Note: the PDK is modified. The flow below ran on IHP SG13G2 with a modified .lib file, in which the cells' delays, pin capacitances and power were randomly rescaled. The results are therefore not those of the original IHP SG13G2. The other PDK files (.lef, .gds, wire RC) are unchanged.

## config.mk

```make
export PLATFORM = ihp-sg13g2
export DESIGN_NAME = scan_decoder
export DESIGN_NICKNAME = d
export VERILOG_FILES = /design/src/rtl/scan_decoder_pkg.sv /design/src/rtl/scan_decoder_onehot_dec.sv /design/src/rtl/scan_decoder.sv
export SDC_FILE = /design/constraint.sdc
export NUM_CORES = 1
export LEC_CHECK = 0
export ABC_CLOCK_PERIOD_IN_PS = 1310
export BUFFER_PORTS_ARGS = -buffer_cell sg13g2_buf_2
export CAP_MARGIN = 20
export CORE_MARGIN = 20
export CORE_UTILIZATION = 49
export CTS_CLUSTER_SIZE = 5
export DETAILED_ROUTE_END_ITERATION = 16
export LIB_FILES = /design/modified/sg13g2_stdcell_typ_1p20V_25C.lib
export PLACE_DENSITY = 0.76
export SLEW_MARGIN = 25
export SYNTH_ARGS = -nofsm -noshare
export SYNTH_HDL_FRONTEND = slang
export SYNTH_SLANG_ARGS = --single-unit
```

## constraint.sdc

```tcl
create_clock -name clk -period 1.31 [get_ports clk]
set_clock_uncertainty 0.2 [all_clocks]
set_input_delay 0.131 -clock clk [delete_from_list [all_inputs] [get_ports clk]]
set_output_delay 0.131 -clock clk [all_outputs]
set_load 0.05 [all_outputs]
```

## src/rtl/scan_decoder_pkg.sv

```systemverilog
// Shared types and helpers for the scan_decoder block: FSM state encoding and
// the select-width to output-width mapping.
package scan_decoder_pkg;

    typedef enum logic {
        IDLE = 1'b0,
        SCAN = 1'b1
    } state_t;

    function automatic int unsigned out_width(input int unsigned n_sel);
        return 32'd1 << n_sel;
    endfunction

endpackage

```

## src/rtl/scan_decoder_onehot_dec.sv

```systemverilog
// Combinational N-to-2^N one-hot decoder; one output bit per select value.
module onehot_dec
    import scan_decoder_pkg::*;
#(
    parameter int N_SEL  = 3,
    localparam int OUT_W = out_width(N_SEL)
) (
    input  logic [N_SEL-1:0] sel_i,
    output logic [OUT_W-1:0] y_o
);

    for (genvar gi = 0; gi < OUT_W; gi++) begin : g_line
        localparam logic [N_SEL-1:0] LINE_IDX = gi;
        assign y_o[gi] = (sel_i == LINE_IDX);
    end

endmodule

```

## src/rtl/scan_decoder.sv

```systemverilog
// Registered one-hot line decoder with direct mode and an auto-scan mode that
// walks the active line through every output with a programmable dwell.
module scan_decoder
    import scan_decoder_pkg::*;
#(
    parameter int N_SEL   = 3,
    parameter int DWELL_W = 8,
    localparam int OUT_W  = out_width(N_SEL)
) (
    input  logic               clk,
    input  logic               rst_n,
    input  logic               en_i,
    input  logic               mode_i,
    input  logic [N_SEL-1:0]   sel_i,
    input  logic [DWELL_W-1:0] dwell_i,
    input  logic               start_i,
    output logic [OUT_W-1:0]   y_o,
    output logic [N_SEL-1:0]   idx_o,
    output logic               busy_o,
    output logic               wrap_o
);

    state_t               state_q, state_d;
    logic [N_SEL-1:0]     idx_q, idx_d;
    logic [DWELL_W-1:0]   cnt_q, cnt_d;
    logic [OUT_W-1:0]     y_q, y_d;
    logic                 wrap_q, wrap_d;

    logic [N_SEL-1:0]     dec_sel;
    logic [OUT_W-1:0]     dec_y;
    logic [N_SEL-1:0]     idx_inc;
    logic                 load_y;

    onehot_dec #(
        .N_SEL (N_SEL)
    ) u_dec (
        .sel_i (dec_sel),
        .y_o   (dec_y)
    );

    assign idx_inc = idx_q + 1'b1;

    always_comb begin
        state_d = state_q;
        idx_d   = idx_q;
        cnt_d   = cnt_q;
        wrap_d  = 1'b0;
        dec_sel = sel_i;
        load_y  = 1'b0;

        if (!en_i) begin
            load_y = 1'b0;
        end else if (!mode_i) begin
            state_d = IDLE;
            idx_d   = sel_i;
            load_y  = 1'b1;
        end else if (state_q == IDLE) begin
            if (start_i) begin
                state_d = SCAN;
                idx_d   = sel_i;
                cnt_d   = dwell_i;
                load_y  = 1'b1;
            end
        end else if (y_q == '0) begin
            // In SCAN an all-zero y only follows a pause: re-show the held
            // line with a fresh dwell rather than stepping.
            dec_sel = idx_q;
            cnt_d   = dwell_i;
            load_y  = 1'b1;
        end else if (cnt_q == '0) begin
            dec_sel = idx_inc;
            idx_d   = idx_inc;
            cnt_d   = dwell_i;
            wrap_d  = (idx_q == '1);
            load_y  = 1'b1;
        end else begin
            dec_sel = idx_q;
            cnt_d   = cnt_q - 1'b1;
            load_y  = 1'b1;
        end

        y_d = load_y ? dec_y : '0;
    end

    always_ff @(posedge clk or negedge rst_n) begin
        if (!rst_n) begin
            state_q <= IDLE;
            idx_q   <= '0;
            cnt_q   <= '0;
            y_q     <= '0;
            wrap_q  <= 1'b0;
        end else begin
            state_q <= state_d;
            idx_q   <= idx_d;
            cnt_q   <= cnt_d;
            y_q     <= y_d;
            wrap_q  <= wrap_d;
        end
    end

    assign y_o    = y_q;
    assign idx_o  = idx_q;
    assign busy_o = (state_q == SCAN);
    assign wrap_o = wrap_q;

endmodule
```

## ihp-sg13g2_excerpts/config.mk

```make
# From ihp-sg13g2/config.mk (excerpt)
# The design's config.mk overrides what is set with ?=.
export DONT_USE_CELLS += \
sg13g2_lgcp_1 \
sg13g2_sighold \
sg13g2_slgcp_1 \
sg13g2_dfrbp_2
export IO_PLACER_V ?= Metal2
export IO_PLACER_H ?= Metal3
export CORE_MARGIN ?= 17.5
export PLACE_DENSITY ?= 0.65
export MIN_ROUTING_LAYER    ?= Metal2
export MAX_ROUTING_LAYER    ?= Metal5
```

## ihp-sg13g2_excerpts/tech.lef

```lef
# From ihp-sg13g2/lef/sg13g2_tech.lef (excerpt)
LAYER Metal2
  TYPE ROUTING ;
  DIRECTION VERTICAL ;
  PITCH 0.48 ;
  WIDTH 0.20 ;
END Metal2
LAYER Metal3
  TYPE ROUTING ;
  DIRECTION HORIZONTAL ;
  PITCH 0.42 ;
  WIDTH 0.20 ;
END Metal3
LAYER Metal4
  TYPE ROUTING ;
  DIRECTION VERTICAL ;
  PITCH 0.48 ;
  WIDTH 0.20 ;
END Metal4
LAYER Metal5
  TYPE ROUTING ;
  DIRECTION HORIZONTAL ;
  PITCH 0.42 ;
  WIDTH 0.20 ;
END Metal5
# From ihp-sg13g2/lef/sg13g2_stdcell.lef (excerpt)
SITE CoreSite
  CLASS CORE ;
  SIZE 0.48 BY 3.78 ;
END CoreSite
```

## ihp-sg13g2_excerpts/setRC.tcl

```tcl
# From ihp-sg13g2/setRC.tcl (excerpt)
# Resistance in kohm and capacitance in pF, per um of wire. Final timing uses extracted values instead.
set_layer_rc -layer Metal2 -resistance 2.53519E-03 -capacitance 1.69121E-04
set_layer_rc -layer Metal3 -resistance 1.54329E-03 -capacitance 1.82832E-04
set_layer_rc -layer Metal4 -resistance 6.31424E-04 -capacitance 1.66454E-04
set_layer_rc -layer Metal5 -resistance 6.84051E-04 -capacitance 8.57431E-05
set_wire_rc -signal -resistance 2.07259E-03 -capacitance 1.73072E-04
set_wire_rc -clock -resistance 2.48603E-03 -capacitance 1.44812E-04
```

## ihp-sg13g2_excerpts/modified/cells.lib

```liberty
/* modified .lib: these are not the original PDK's values */
/* An excerpt, not the whole library; the values are the modified ones that the flow read. Cells:
   for some kinds of gate, the type with the most total area after synthesis. It also covers part of
   the worst setup path after layout. Delay tables are given for some arcs of that path, cut to the
   rows and columns near its slews and loads. The other tables are samples, cut to their first index
   points. Everything else is left out. */
/* /design/modified/sg13g2_stdcell_typ_1p20V_25C.lib (modified) */
library (sg13g2_stdcell_typ_1p20V_25C) {
  delay_model : table_lookup;
  capacitive_load_unit (1,pf);
  leakage_power_unit : "1pW";
  time_unit : "1ns";
  voltage_unit : "1V";
  input_threshold_pct_fall : 50;
  input_threshold_pct_rise : 50;
  nom_voltage : 1.2;
  output_threshold_pct_fall : 50;
  output_threshold_pct_rise : 50;
  slew_lower_threshold_pct_fall : 20;
  slew_lower_threshold_pct_rise : 20;
  slew_upper_threshold_pct_fall : 80;
  slew_upper_threshold_pct_rise : 80;
  power_lut_template (POWER_7x7ds1) {
    variable_1 : input_transition_time;
    variable_2 : total_output_net_capacitance;
  }
  lu_table_template (TIMING_DELAY_7x7ds1) {
    variable_1 : input_net_transition;
    variable_2 : total_output_net_capacitance;
  }
  power_lut_template (passive_POWER_7x1ds1) {
    variable_1 : input_transition_time;
  }
  cell (sg13g2_a21oi_1) {
    area : 9.072;
    cell_leakage_power : 93.8711;
    pin (Y) {
      direction : "output";
      function : "!((A1*A2)+B1)";
      internal_power () {
        related_pin : "B1";
        rise_power (POWER_7x7ds1) {
          index_1 ("0.0186, 0.0966");
          index_2 ("0.001, 0.0234, 0.039");
          values ( \
            "0.0039686, 0.00476042, 0.00468738", \
            "0.00386341, 0.00432002, 0.00440501" \
          );
        }
      }
    }
    pin (A1) {
      direction : "input";
      capacitance : 0.00298378;
      rise_capacitance : 0.00295606;
      fall_capacitance : 0.0030115;
    }
    pin (A2) {
      direction : "input";
      capacitance : 0.003019;
      rise_capacitance : 0.00306486;
      fall_capacitance : 0.00297313;
    }
    pin (B1) {
      direction : "input";
      capacitance : 0.00284951;
      rise_capacitance : 0.00291931;
      fall_capacitance : 0.00277971;
    }
  }
  cell (sg13g2_a21oi_2) {
    area : 14.5152;
    pin (Y) {
      direction : "output";
      function : "!((A1*A2)+B1)";
      timing () {
        related_pin : "A1";
        timing_sense : negative_unate;
        timing_type : combinational;
        cell_fall (TIMING_DELAY_7x7ds1) {
          index_1 ("0.0186, 0.0966");
          index_2 ("0.001, 0.0468");
          values ( \
            "0.032846, 0.121602", \
            "0.0579887, 0.159851" \
          );
        }
      }
    }
    pin (A1) {
      direction : "input";
      capacitance : 0.00575491;
      rise_capacitance : 0.00570053;
      fall_capacitance : 0.00580928;
    }
    pin (A2) {
      direction : "input";
      capacitance : 0.00601948;
      rise_capacitance : 0.00610965;
      fall_capacitance : 0.00592931;
    }
    pin (B1) {
      direction : "input";
      capacitance : 0.00558371;
      rise_capacitance : 0.00572383;
      fall_capacitance : 0.00544357;
    }
  }
  cell (sg13g2_and2_1) {
    area : 9.072;
    cell_leakage_power : 100.455;
    pin (X) {
      direction : "output";
      function : "(A*B)";
      timing () {
        related_pin : "A";
        timing_sense : positive_unate;
        timing_type : combinational;
        cell_rise (TIMING_DELAY_7x7ds1) {
          index_1 ("0.0966, 0.174");
          index_2 ("0.001, 0.0234");
          values ( \
            "0.109321, 0.186752", \
            "0.132768, 0.211116" \
          );
        }
      }
    }
    pin (A) {
      direction : "input";
      capacitance : 0.00246628;
      rise_capacitance : 0.00246804;
      fall_capacitance : 0.00246452;
    }
    pin (B) {
      direction : "input";
      capacitance : 0.00246004;
      rise_capacitance : 0.00251181;
      fall_capacitance : 0.00240826;
    }
  }
  cell (sg13g2_buf_1) {
    area : 7.2576;
    cell_leakage_power : 54.0553;
    pin (X) {
      direction : "output";
      function : "A";
    }
    pin (A) {
      direction : "input";
      capacitance : 0.00228602;
      rise_capacitance : 0.00231566;
      fall_capacitance : 0.00225639;
    }
  }
  cell (sg13g2_buf_2) {
    area : 9.072;
    pin (X) {
      direction : "output";
      function : "A";
      timing () {
        related_pin : "A";
        timing_sense : positive_unate;
        timing_type : combinational;
        cell_rise (TIMING_DELAY_7x7ds1) {
          index_1 ("0.0186, 0.0966");
          index_2 ("0.001, 0.0468, 0.078");
          values ( \
            "0.0543863, 0.122416, 0.164868", \
            "0.0907031, 0.159781, 0.202187" \
          );
        }
      }
    }
    pin (A) {
      direction : "input";
      capacitance : 0.00264545;
      rise_capacitance : 0.00268963;
      fall_capacitance : 0.00260128;
    }
  }
  cell (sg13g2_dfrbpq_1) {
    area : 48.9888;
    cell_leakage_power : 316.52;
    pin (Q) {
      direction : "output";
      function : "IQ";
      timing () {
        related_pin : "CLK";
        timing_sense : non_unate;
        timing_type : rising_edge;
        cell_fall (TIMING_DELAY_7x7ds1) {
          index_1 ("0.0186, 0.0966");
          index_2 ("0.001, 0.0234");
          values ( \
            "0.166628, 0.225847", \
            "0.207246, 0.266601" \
          );
        }
      }
    }
    pin (CLK) {
      direction : "input";
      capacitance : 0.00213265;
      rise_capacitance : 0.0022864;
      fall_capacitance : 0.00195328;
      internal_power () {
        rise_power (passive_POWER_7x1ds1) {
          index_1 ("0.0186, 0.0966, 0.174");
          values ( \
            "0.0141399, 0.0136454, 0.0136792" \
          );
        }
      }
    }
    pin (D) {
      direction : "input";
      capacitance : 0.00109311;
      rise_capacitance : 0.00108534;
      fall_capacitance : 0.00110088;
    }
    pin (RESET_B) {
      direction : "input";
      capacitance : 0.00391673;
      rise_capacitance : 0.00392437;
      fall_capacitance : 0.00391035;
    }
    ff (IQ,IQN) {
      clear : "RESET_B'";
      clocked_on : "CLK";
      next_state : "D";
    }
  }
  cell (sg13g2_inv_1) {
    area : 5.4432;
    cell_leakage_power : 30.2415;
    pin (Y) {
      direction : "output";
      function : "!(A)";
      timing () {
        related_pin : "A";
        timing_sense : negative_unate;
        timing_type : combinational;
        cell_rise (TIMING_DELAY_7x7ds1) {
          index_1 ("0.0186, 0.0966");
          index_2 ("0.001, 0.0234, 0.039");
          values ( \
            "0.0255002, 0.105272, 0.15889", \
            "0.0493934, 0.15795, 0.213704" \
          );
        }
      }
    }
    pin (A) {
      direction : "input";
      capacitance : 0.00197854;
      rise_capacitance : 0.00201425;
      fall_capacitance : 0.00194284;
    }
  }
  cell (sg13g2_mux2_1) {
    area : 18.144;
    cell_leakage_power : 160.12;
    pin (X) {
      direction : "output";
      function : "(!S*A0)+(S*A1)";
      timing () {
        related_pin : "A0";
        timing_sense : positive_unate;
        timing_type : combinational;
        cell_rise (TIMING_DELAY_7x7ds1) {
          index_1 ("0.0186, 0.0966, 0.174");
          index_2 ("0.001, 0.0234");
          values ( \
            "0.0653205, 0.123709", \
            "0.0946831, 0.153347", \
            "0.114664, 0.174066" \
          );
        }
      }
    }
    pin (A0) {
      direction : "input";
      capacitance : 0.00205761;
      rise_capacitance : 0.00208903;
      fall_capacitance : 0.00202618;
    }
    pin (A1) {
      direction : "input";
      capacitance : 0.00213461;
      rise_capacitance : 0.00216591;
      fall_capacitance : 0.00210332;
    }
    pin (S) {
      direction : "input";
      capacitance : 0.00373723;
      rise_capacitance : 0.00377148;
      fall_capacitance : 0.00370298;
    }
  }
  cell (sg13g2_nand3_1) {
    area : 9.072;
    cell_leakage_power : 77.5945;
    pin (Y) {
      direction : "output";
      function : "!(A*B*C)";
      timing () {
        related_pin : "A";
        timing_sense : negative_unate;
        timing_type : combinational;
        cell_rise (TIMING_DELAY_7x7ds1) {
          index_1 ("0.0186, 0.0966, 0.174");
          index_2 ("0.001, 0.0234, 0.039");
          values ( \
            "0.0338166, 0.117991, 0.175066", \
            "0.0650683, 0.174726, 0.233636", \
            "0.0805761, 0.21981, 0.285509" \
          );
        }
      }
    }
    pin (A) {
      direction : "input";
      capacitance : 0.00192945;
      rise_capacitance : 0.00195355;
      fall_capacitance : 0.00190535;
    }
    pin (B) {
      direction : "input";
      capacitance : 0.00201636;
      rise_capacitance : 0.00208699;
      fall_capacitance : 0.00194573;
    }
    pin (C) {
      direction : "input";
      capacitance : 0.00199604;
      rise_capacitance : 0.00207717;
      fall_capacitance : 0.00191492;
    }
  }
  cell (sg13g2_nor4_2) {
    area : 21.7728;
    cell_leakage_power : 137.679;
    pin (Y) {
      direction : "output";
      function : "!(A+B+C+D)";
      timing () {
        related_pin : "A";
        timing_sense : negative_unate;
        timing_type : combinational;
        cell_rise (TIMING_DELAY_7x7ds1) {
          index_1 ("0.0186, 0.0966, 0.174");
          index_2 ("0.001, 0.0468");
          values ( \
            "0.0856271, 0.297308", \
            "0.105228, 0.317332", \
            "0.118052, 0.332374" \
          );
        }
      }
    }
    pin (A) {
      direction : "input";
      capacitance : 0.0046071;
      rise_capacitance : 0.00455388;
      fall_capacitance : 0.00466032;
    }
    pin (B) {
      direction : "input";
      capacitance : 0.00457373;
      rise_capacitance : 0.00455985;
      fall_capacitance : 0.0045876;
    }
    pin (C) {
      direction : "input";
      capacitance : 0.00453765;
      rise_capacitance : 0.00456012;
      fall_capacitance : 0.00451518;
    }
    pin (D) {
      direction : "input";
      capacitance : 0.00442718;
      rise_capacitance : 0.00457494;
      fall_capacitance : 0.00427941;
    }
  }
  cell (sg13g2_o21ai_1) {
    area : 9.072;
    cell_leakage_power : 64.5864;
    pin (Y) {
      direction : "output";
      function : "!((A1+A2)*B1)";
      timing () {
        related_pin : "A1";
        timing_sense : negative_unate;
        timing_type : combinational;
        cell_rise (TIMING_DELAY_7x7ds1) {
          index_1 ("0.0186, 0.0966");
          index_2 ("0.001, 0.0234");
          values ( \
            "0.0802098, 0.268352", \
            "0.114418, 0.307238" \
          );
        }
      }
      internal_power () {
        related_pin : "B1";
        rise_power (POWER_7x7ds1) {
          index_1 ("0.0186, 0.0966");
          index_2 ("0.001, 0.0234, 0.039");
          values ( \
            "0.00203685, 0.00265452, 0.00264535", \
            "0.00185239, 0.00237064, 0.00241751" \
          );
        }
      }
    }
    pin (A1) {
      direction : "input";
      capacitance : 0.00259609;
      rise_capacitance : 0.00266742;
      fall_capacitance : 0.00252477;
    }
    pin (A2) {
      direction : "input";
      capacitance : 0.00257226;
      rise_capacitance : 0.00271621;
      fall_capacitance : 0.00242832;
    }
    pin (B1) {
      direction : "input";
      capacitance : 0.00247142;
      rise_capacitance : 0.00254071;
      fall_capacitance : 0.00240212;
    }
  }
  cell (sg13g2_or3_1) {
    area : 12.7008;
    cell_leakage_power : 63.4;
    pin (X) {
      direction : "output";
      function : "(A+B+C)";
      timing () {
        related_pin : "A";
        timing_sense : positive_unate;
        timing_type : combinational;
        cell_rise (TIMING_DELAY_7x7ds1) {
          index_1 ("0.0186, 0.0966");
          index_2 ("0.001, 0.0234, 0.039");
          values ( \
            "0.0690753, 0.141451, 0.18822", \
            "0.112823, 0.18562, 0.232347" \
          );
        }
      }
    }
    pin (A) {
      direction : "input";
      capacitance : 0.00191973;
      rise_capacitance : 0.00192756;
      fall_capacitance : 0.00191191;
    }
    pin (B) {
      direction : "input";
      capacitance : 0.00187045;
      rise_capacitance : 0.00189764;
      fall_capacitance : 0.00184325;
    }
    pin (C) {
      direction : "input";
      capacitance : 0.00177828;
      rise_capacitance : 0.00184955;
      fall_capacitance : 0.00170702;
    }
  }
}
```

Results with the modified .lib:
# Word level (Yosys, flattened, before mapping)
# Cells that the tools add are included.
# classes
n_addsub	2
n_eq_ne	9
n_mux	23
n_reduce_logical	6
# op_table
operator	count
$mux W8	5
$mux W3	8
$logic_not A8 Y1	2
$eq A3 B3 Y1 const B	5
$mux W1	10
$sub A8 B1 Y8 const B	1
$eq A3 B2 Y1 const B	2
$add A3 B1 Y3 const B	1
$eq A3 B1 Y1 const B	1
$logic_not A3 Y1	1
$ne A3 B1 Y1 const B	1
$reduce_and A3 Y1	1
$reduce_and A2 Y1	1
$reduce_bool A2 Y1	1
# totals
regBits	21
wordCells	45

# Depth between registers and ports, before layout
# logic_depth
word_depth	8
depth_mapped	6
ltp_nobuf	5

# Hierarchy
# Synthesis repeated with hierarchy kept, for this count alone.
# unflattened
hier_cells	142
hier_area_um2	2189.9
# modules_own_cells
mod	n_inst	cells_each	area_per_inst_um2
scan_decoder	1	130	2082.9
onehot_dec	1	12	107.0

# Worst setup path after synthesis
# Ideal clock, no wire load.
# synth_path
path_type	register to register
startpoint	register state_q, in the netlist busy_o
endpoint	register cnt_q[4]
setup_time_ns	0.126
arrival_ns	1.092
slack_ns	-0.108
path_stages_with_launch	7
cell_sequence	dfrbpq_1 -> inv_1 -> a221oi_1 -> buf_1 -> nand3_1 -> a21oi_1 -> nor2_1
# synth_between
elab_chain_cells	2
# synth_lines
element	line_no	rtl
start, declared	scan_decoder.sv:23	state_t state_q, state_d;
start signal, assigned	scan_decoder.sv:93	state_q <= state_d;
$reduce_bool A2 Y1 (no line)	n/a	
$reduce_and A3 Y1 (no line)	n/a	
end signal, assigned	scan_decoder.sv:95	cnt_q <= cnt_d;
end, declared	scan_decoder.sv:25	logic [DWELL_W-1:0] cnt_q, cnt_d;
# Several ways; a longest one is shown, not always the timed one.
# A chain may end at the register's enable or synchronous reset.

# Worst setup path in the final report
# layout_path
startpoint	register cnt_q[3]
endpoint	register y_q[1], in the netlist y_o[1]
# layout_between
elab_chain_cells	8
# layout_lines
element	line_no	rtl
$logic_not A8 Y1	scan_decoder.sv:70	end else if (cnt_q == '0) begin
$mux W3 (2 in a row)	n/a	
$mux W3	scan_decoder.sv:57	end else if (state_q == IDLE) begin
$mux W3	scan_decoder.sv:53	end else if (!mode_i) begin
$mux W3	scan_decoder.sv:51	if (!en_i) begin
$eq A3 B1 Y1	scan_decoder_onehot_dec.sv:14	assign y_o[gi] = (sel_i == LINE_IDX);
$mux W8	scan_decoder.sv:82	y_d = load_y ? dec_y : '0;
named net y_d[1]	scan_decoder.sv:26	logic [OUT_W-1:0] y_q, y_d;
end signal, assigned	scan_decoder.sv:96	y_q <= y_d;
end, declared	scan_decoder.sv:26	
# The timed path passes the listed nets, and every way through them passes these cells.

# Cells and area after synthesis, for the excerpt's cell types
# synth_cells_by_type
lib_cell	count	total_area_um2
dfrbpq_1	21	1028.8
o21ai_1	17	154.2
a21oi_1	13	117.9
nor4_2	4	87.1
nand3_1	9	81.6
and2_1	6	54.4
inv_1	10	54.4
mux2_1	2	36.3
or3_1	2	25.4
buf_1	3	21.8
a21oi_2	1	14.5
other types (17)	59	613.0
total	147	2289.5

# Cell delays on the worst setup path of the routed design
# With extracted wires. A load is pins plus wire; the timer also models wire resistance, so a delay can differ from the table's value at that load.
# layout_path_start
path_type	register to register
launch_clk_at_ns	0.1807
# layout_path_arcs
lib_cell	arc	edge_in_out	input_wire_delay_ns	input_transition_ns	output_load_pF	arc_delay_ns
dfrbpq_1	CLK to Q	rise to fall	0.0000	0.0504	0.0112	0.2101
nor4_2	A to Y	fall to rise	0.0000	0.0462	0.0129	0.1474
and2_1	A to X	rise to rise	0.0002	0.1266	0.0068	0.1384
buf_2	A to X	rise to rise	0.0000	0.0472	0.0185	0.0938
a21oi_1	A2 to Y	rise to fall	0.0002	0.0469	0.0092	0.0816
o21ai_1	A1 to Y	fall to rise	0.0001	0.0653	0.0125	0.1990
buf_1	A to X	rise to rise	0.0001	0.1861	0.0087	0.1252
a21oi_2	A1 to Y	rise to fall	0.0001	0.0473	0.0059	0.0521
# layout_path_end
arrival_ns	1.2290
t_required_ns	1.1745
slack_ns	-0.0545

Results with the modified .lib:
==> results.yml <==
outcome:
  status: "complete, but fails checks"
  failed_checks: "setup timing"
place:
  placed_area_um2: 2730
  globalplace.congestion: 0.504
  io_buffers: 28
  dp.final_hpwl_um: 4280
worst_setup_path:
  start_kind: "flop"
  crit_type: "flop to flop"
  cpPeakStageDelay_ps: 210
  timing.critical_path.buf_inv: 2
  crit_chain: "nor4_2 > and2_1 > buf_2 > a21oi_1 > o21ai_1 > buf_1 > a21oi_2"
  cp_data_required_time_ps: 1170
  crit_path_end_kind: "flop"
  worstPathArrival_ps: 1230
  critPathTopFamily: "compound AO/OA/AOI/OAI gates"
  cp_max_fo: 5
  crit_path_top_delay_cell: "dfrbpq_1"
floorplan:
  placementRows: 17
  die_x_um: 108
  die_area_um2: 11700
  start_util: 0.523
  core_um2: 4380
  ios: 29
  nWellTaps: 0
  die_y_um: 108
clocking:
  htree_levels: 2
  cts-buffers-inserted: 5
  cts.sinks: 21
  clk_pin_slew_ps: 50
  clk_path_buf_depth: 2
  cts-root-buf: "buf_2"
  clock_latency_ps: 180
  cts_tree: "built"
detailed_routing:
  wl_metal2_um: 2950
  antenna_left: 0
  drt_iter0_drc: 187
  highest_layer: "Metal4"
  avgRoutedWirePerCell_um: 24.6
  wl_metal4_um: 464
  routed_wl_um: 5730
  vias_per_cell: 6.30
  first_pass_iters: 4
  dr_wl_metal3_um: 2320
  drc: 0
  num_vias: 1469
yosys:
  synth_cells: 147
  ys_seq_area_frac: 0.449
  synth.top_cell.area_share: 0.449
  syn_area_um2: 2290
  synth_commonest_cells: "dfrbpq_1, o21ai_1, a21oi_1"
  synth.top_cells.by_area: "dfrbpq_1, o21ai_1, a21oi_1"
  syn_nets: 163
  ys_warn_count: 1
  synth_seq_cells: 21
  synth_most_common_cell: "dfrbpq_1"
  yosysTopAreaCell: "dfrbpq_1"
  synthFlopType: "dfrbpq_1"
  syn_avg_cell_area_um2: 15.6
  yosysUniqueCellTypes: 28
flow_run:
  maxCapViolations: 0
sta:
  fin_crit_sh: 1.04
  drv_fanout: 0
  fin_crit_ps: 1360
  relSlewSlack: 0.921
  worstMarginPinSlew_ps: 198
  slew_violations: 0
  layout_setup_ws_ps: -54.5
  hold_viol: 0
  clock.fmax_mhz: 733
  setup_violations: 7
  rsz0062_at_grt: "true"
grt:
  antenna_found_initial: 0
  overflow: 0
  grt_pass1_wl_um: 8920
  grt_usage: 0.0672
  grt_pass1_vias: 1437
  grt_max_degree: 9
power:
  max-vdd-ir-drop_uv: 4690
  p_leak_nw: 69.2
  power_density_nw_per_um2: 678
finish:
  area_growth_pct: 37.2
  final_nets: 248
  drive_gt1_frac: 0.313
  n_antenna_cell: 0
  fin_util: 0.717
  design_area_um2: 3140
hold_path:
  hold_path_class: "input port to flop"
## routing by layer
| layer | global-route usage | up-vias |
|---|---|---|
| Metal1 | - | 733 |
| Metal2 | 0.180 | 652 |
| Metal3 | 0.0996 | 84 |
| Metal4 | 0 | 0 |
| Metal5 | 0 | - |
## worst paths after layout
kind	from	to	slack, ps	depth (start not counted)
max in group asynchronous	rst_n	cnt_q[4]	320	3
hold / removal	dwell_i[4]	cnt_q[4]	20	4
setup / recovery	cnt_q[3]	y_o[1]	-50	7
min in group asynchronous	rst_n	y_o[2]	330	2
hold reg to reg	cnt_q[7]	cnt_q[7]	150	1
setup reg to reg	cnt_q[3]	y_o[1]	-50	7
## layout by cell type (no fill, tap or decap), types with 6 or more instances in the layout
cell type      instances
dfrbpq_1               7
nor2_1                10
a21oi_1               12
buf_2                 45
nand3_1                9
a22oi_1                6
dfrbpq_2              14
inv_1                 10
and2_1                 6
buf_1                 34
o21ai_1               17
dlygate4sd3_1          9
a21o_1                 6
## state kept, by name, indices dropped and copies added, names as in the netlist
| signal | count |
|---|---|
| cnt_q | 8 |
| wrap_o | 1 |
| y_o | 8 |
| busy_o | 1 |
| idx_o | 3 |
## kinds of logic (layout without fill, tap and decap cells)
group / after synthesis / count (layout) / synth area share
AND/OR/NAND/NOR: 63 / 63 / 0.283
buffers and inverters: 13 / 99 / 0.0333
flip-flops: 21 / 21 / 0.449
AO/OA/AOI/OAI: 48 / 48 / 0.219
multiplexers: 2 / 2 / 0.0158
## worst reg2reg max path, stage by stage, from the launching register on
cell and delay (ps):
dfrbpq_1 210, nor4_2 150, and2_1 140, buf_2 90
a21oi_1 80, o21ai_1 200, buf_1 130, a21oi_2 50
## report_power, final
group / switching (mW) / internal (mW) / total [mW]
Combinational: 0.242 / 0.298 / 0.540
Sequential: 0.0369 / 1.26 / 1.29
Clock: 0.122 / 0.175 / 0.298
Total: 0.401 / 1.73 / 2.13
## what timing repair did
| item | CTS | global route |
|---|---|---|
| resized for setup | 4 | 15 |
| endpoints found under the hold margin | 15 | 0 |
| setup buffers | 10 | 11 |
| hold buffers | 9 | 0 |
| pin swaps | 11 | 19 |
| endpoints found under the setup margin | 7 | 17 |
## metrics by stage
stage	setup TNS [ps]	instances	total power [mW]	setup slack [ps]	hold slack (ps)
2_1_floorplan	0	147	1.54	19.5	14.0
3_3_place_gp	0	197	1.70	37.3	78.1
3_5_place_dp	-47.4	197	1.72	-34.1	96.1
4_1_cts	-67.9	224	2.07	-20.0	4.32
5_1_grt	-1320	233	2.21	-147	16.5
6_report	-167	233	2.13	-54.5	17.2
## final cells by class
type	instances	area (µm²)
inverter	10	54.4
timing repair buffer	81	758
multi-input combinational	113	1210
fill	200	1240
clock buffer	8	67.1
sequential	21	1050
No activity file was read; power rests on OpenSTA's default activity.
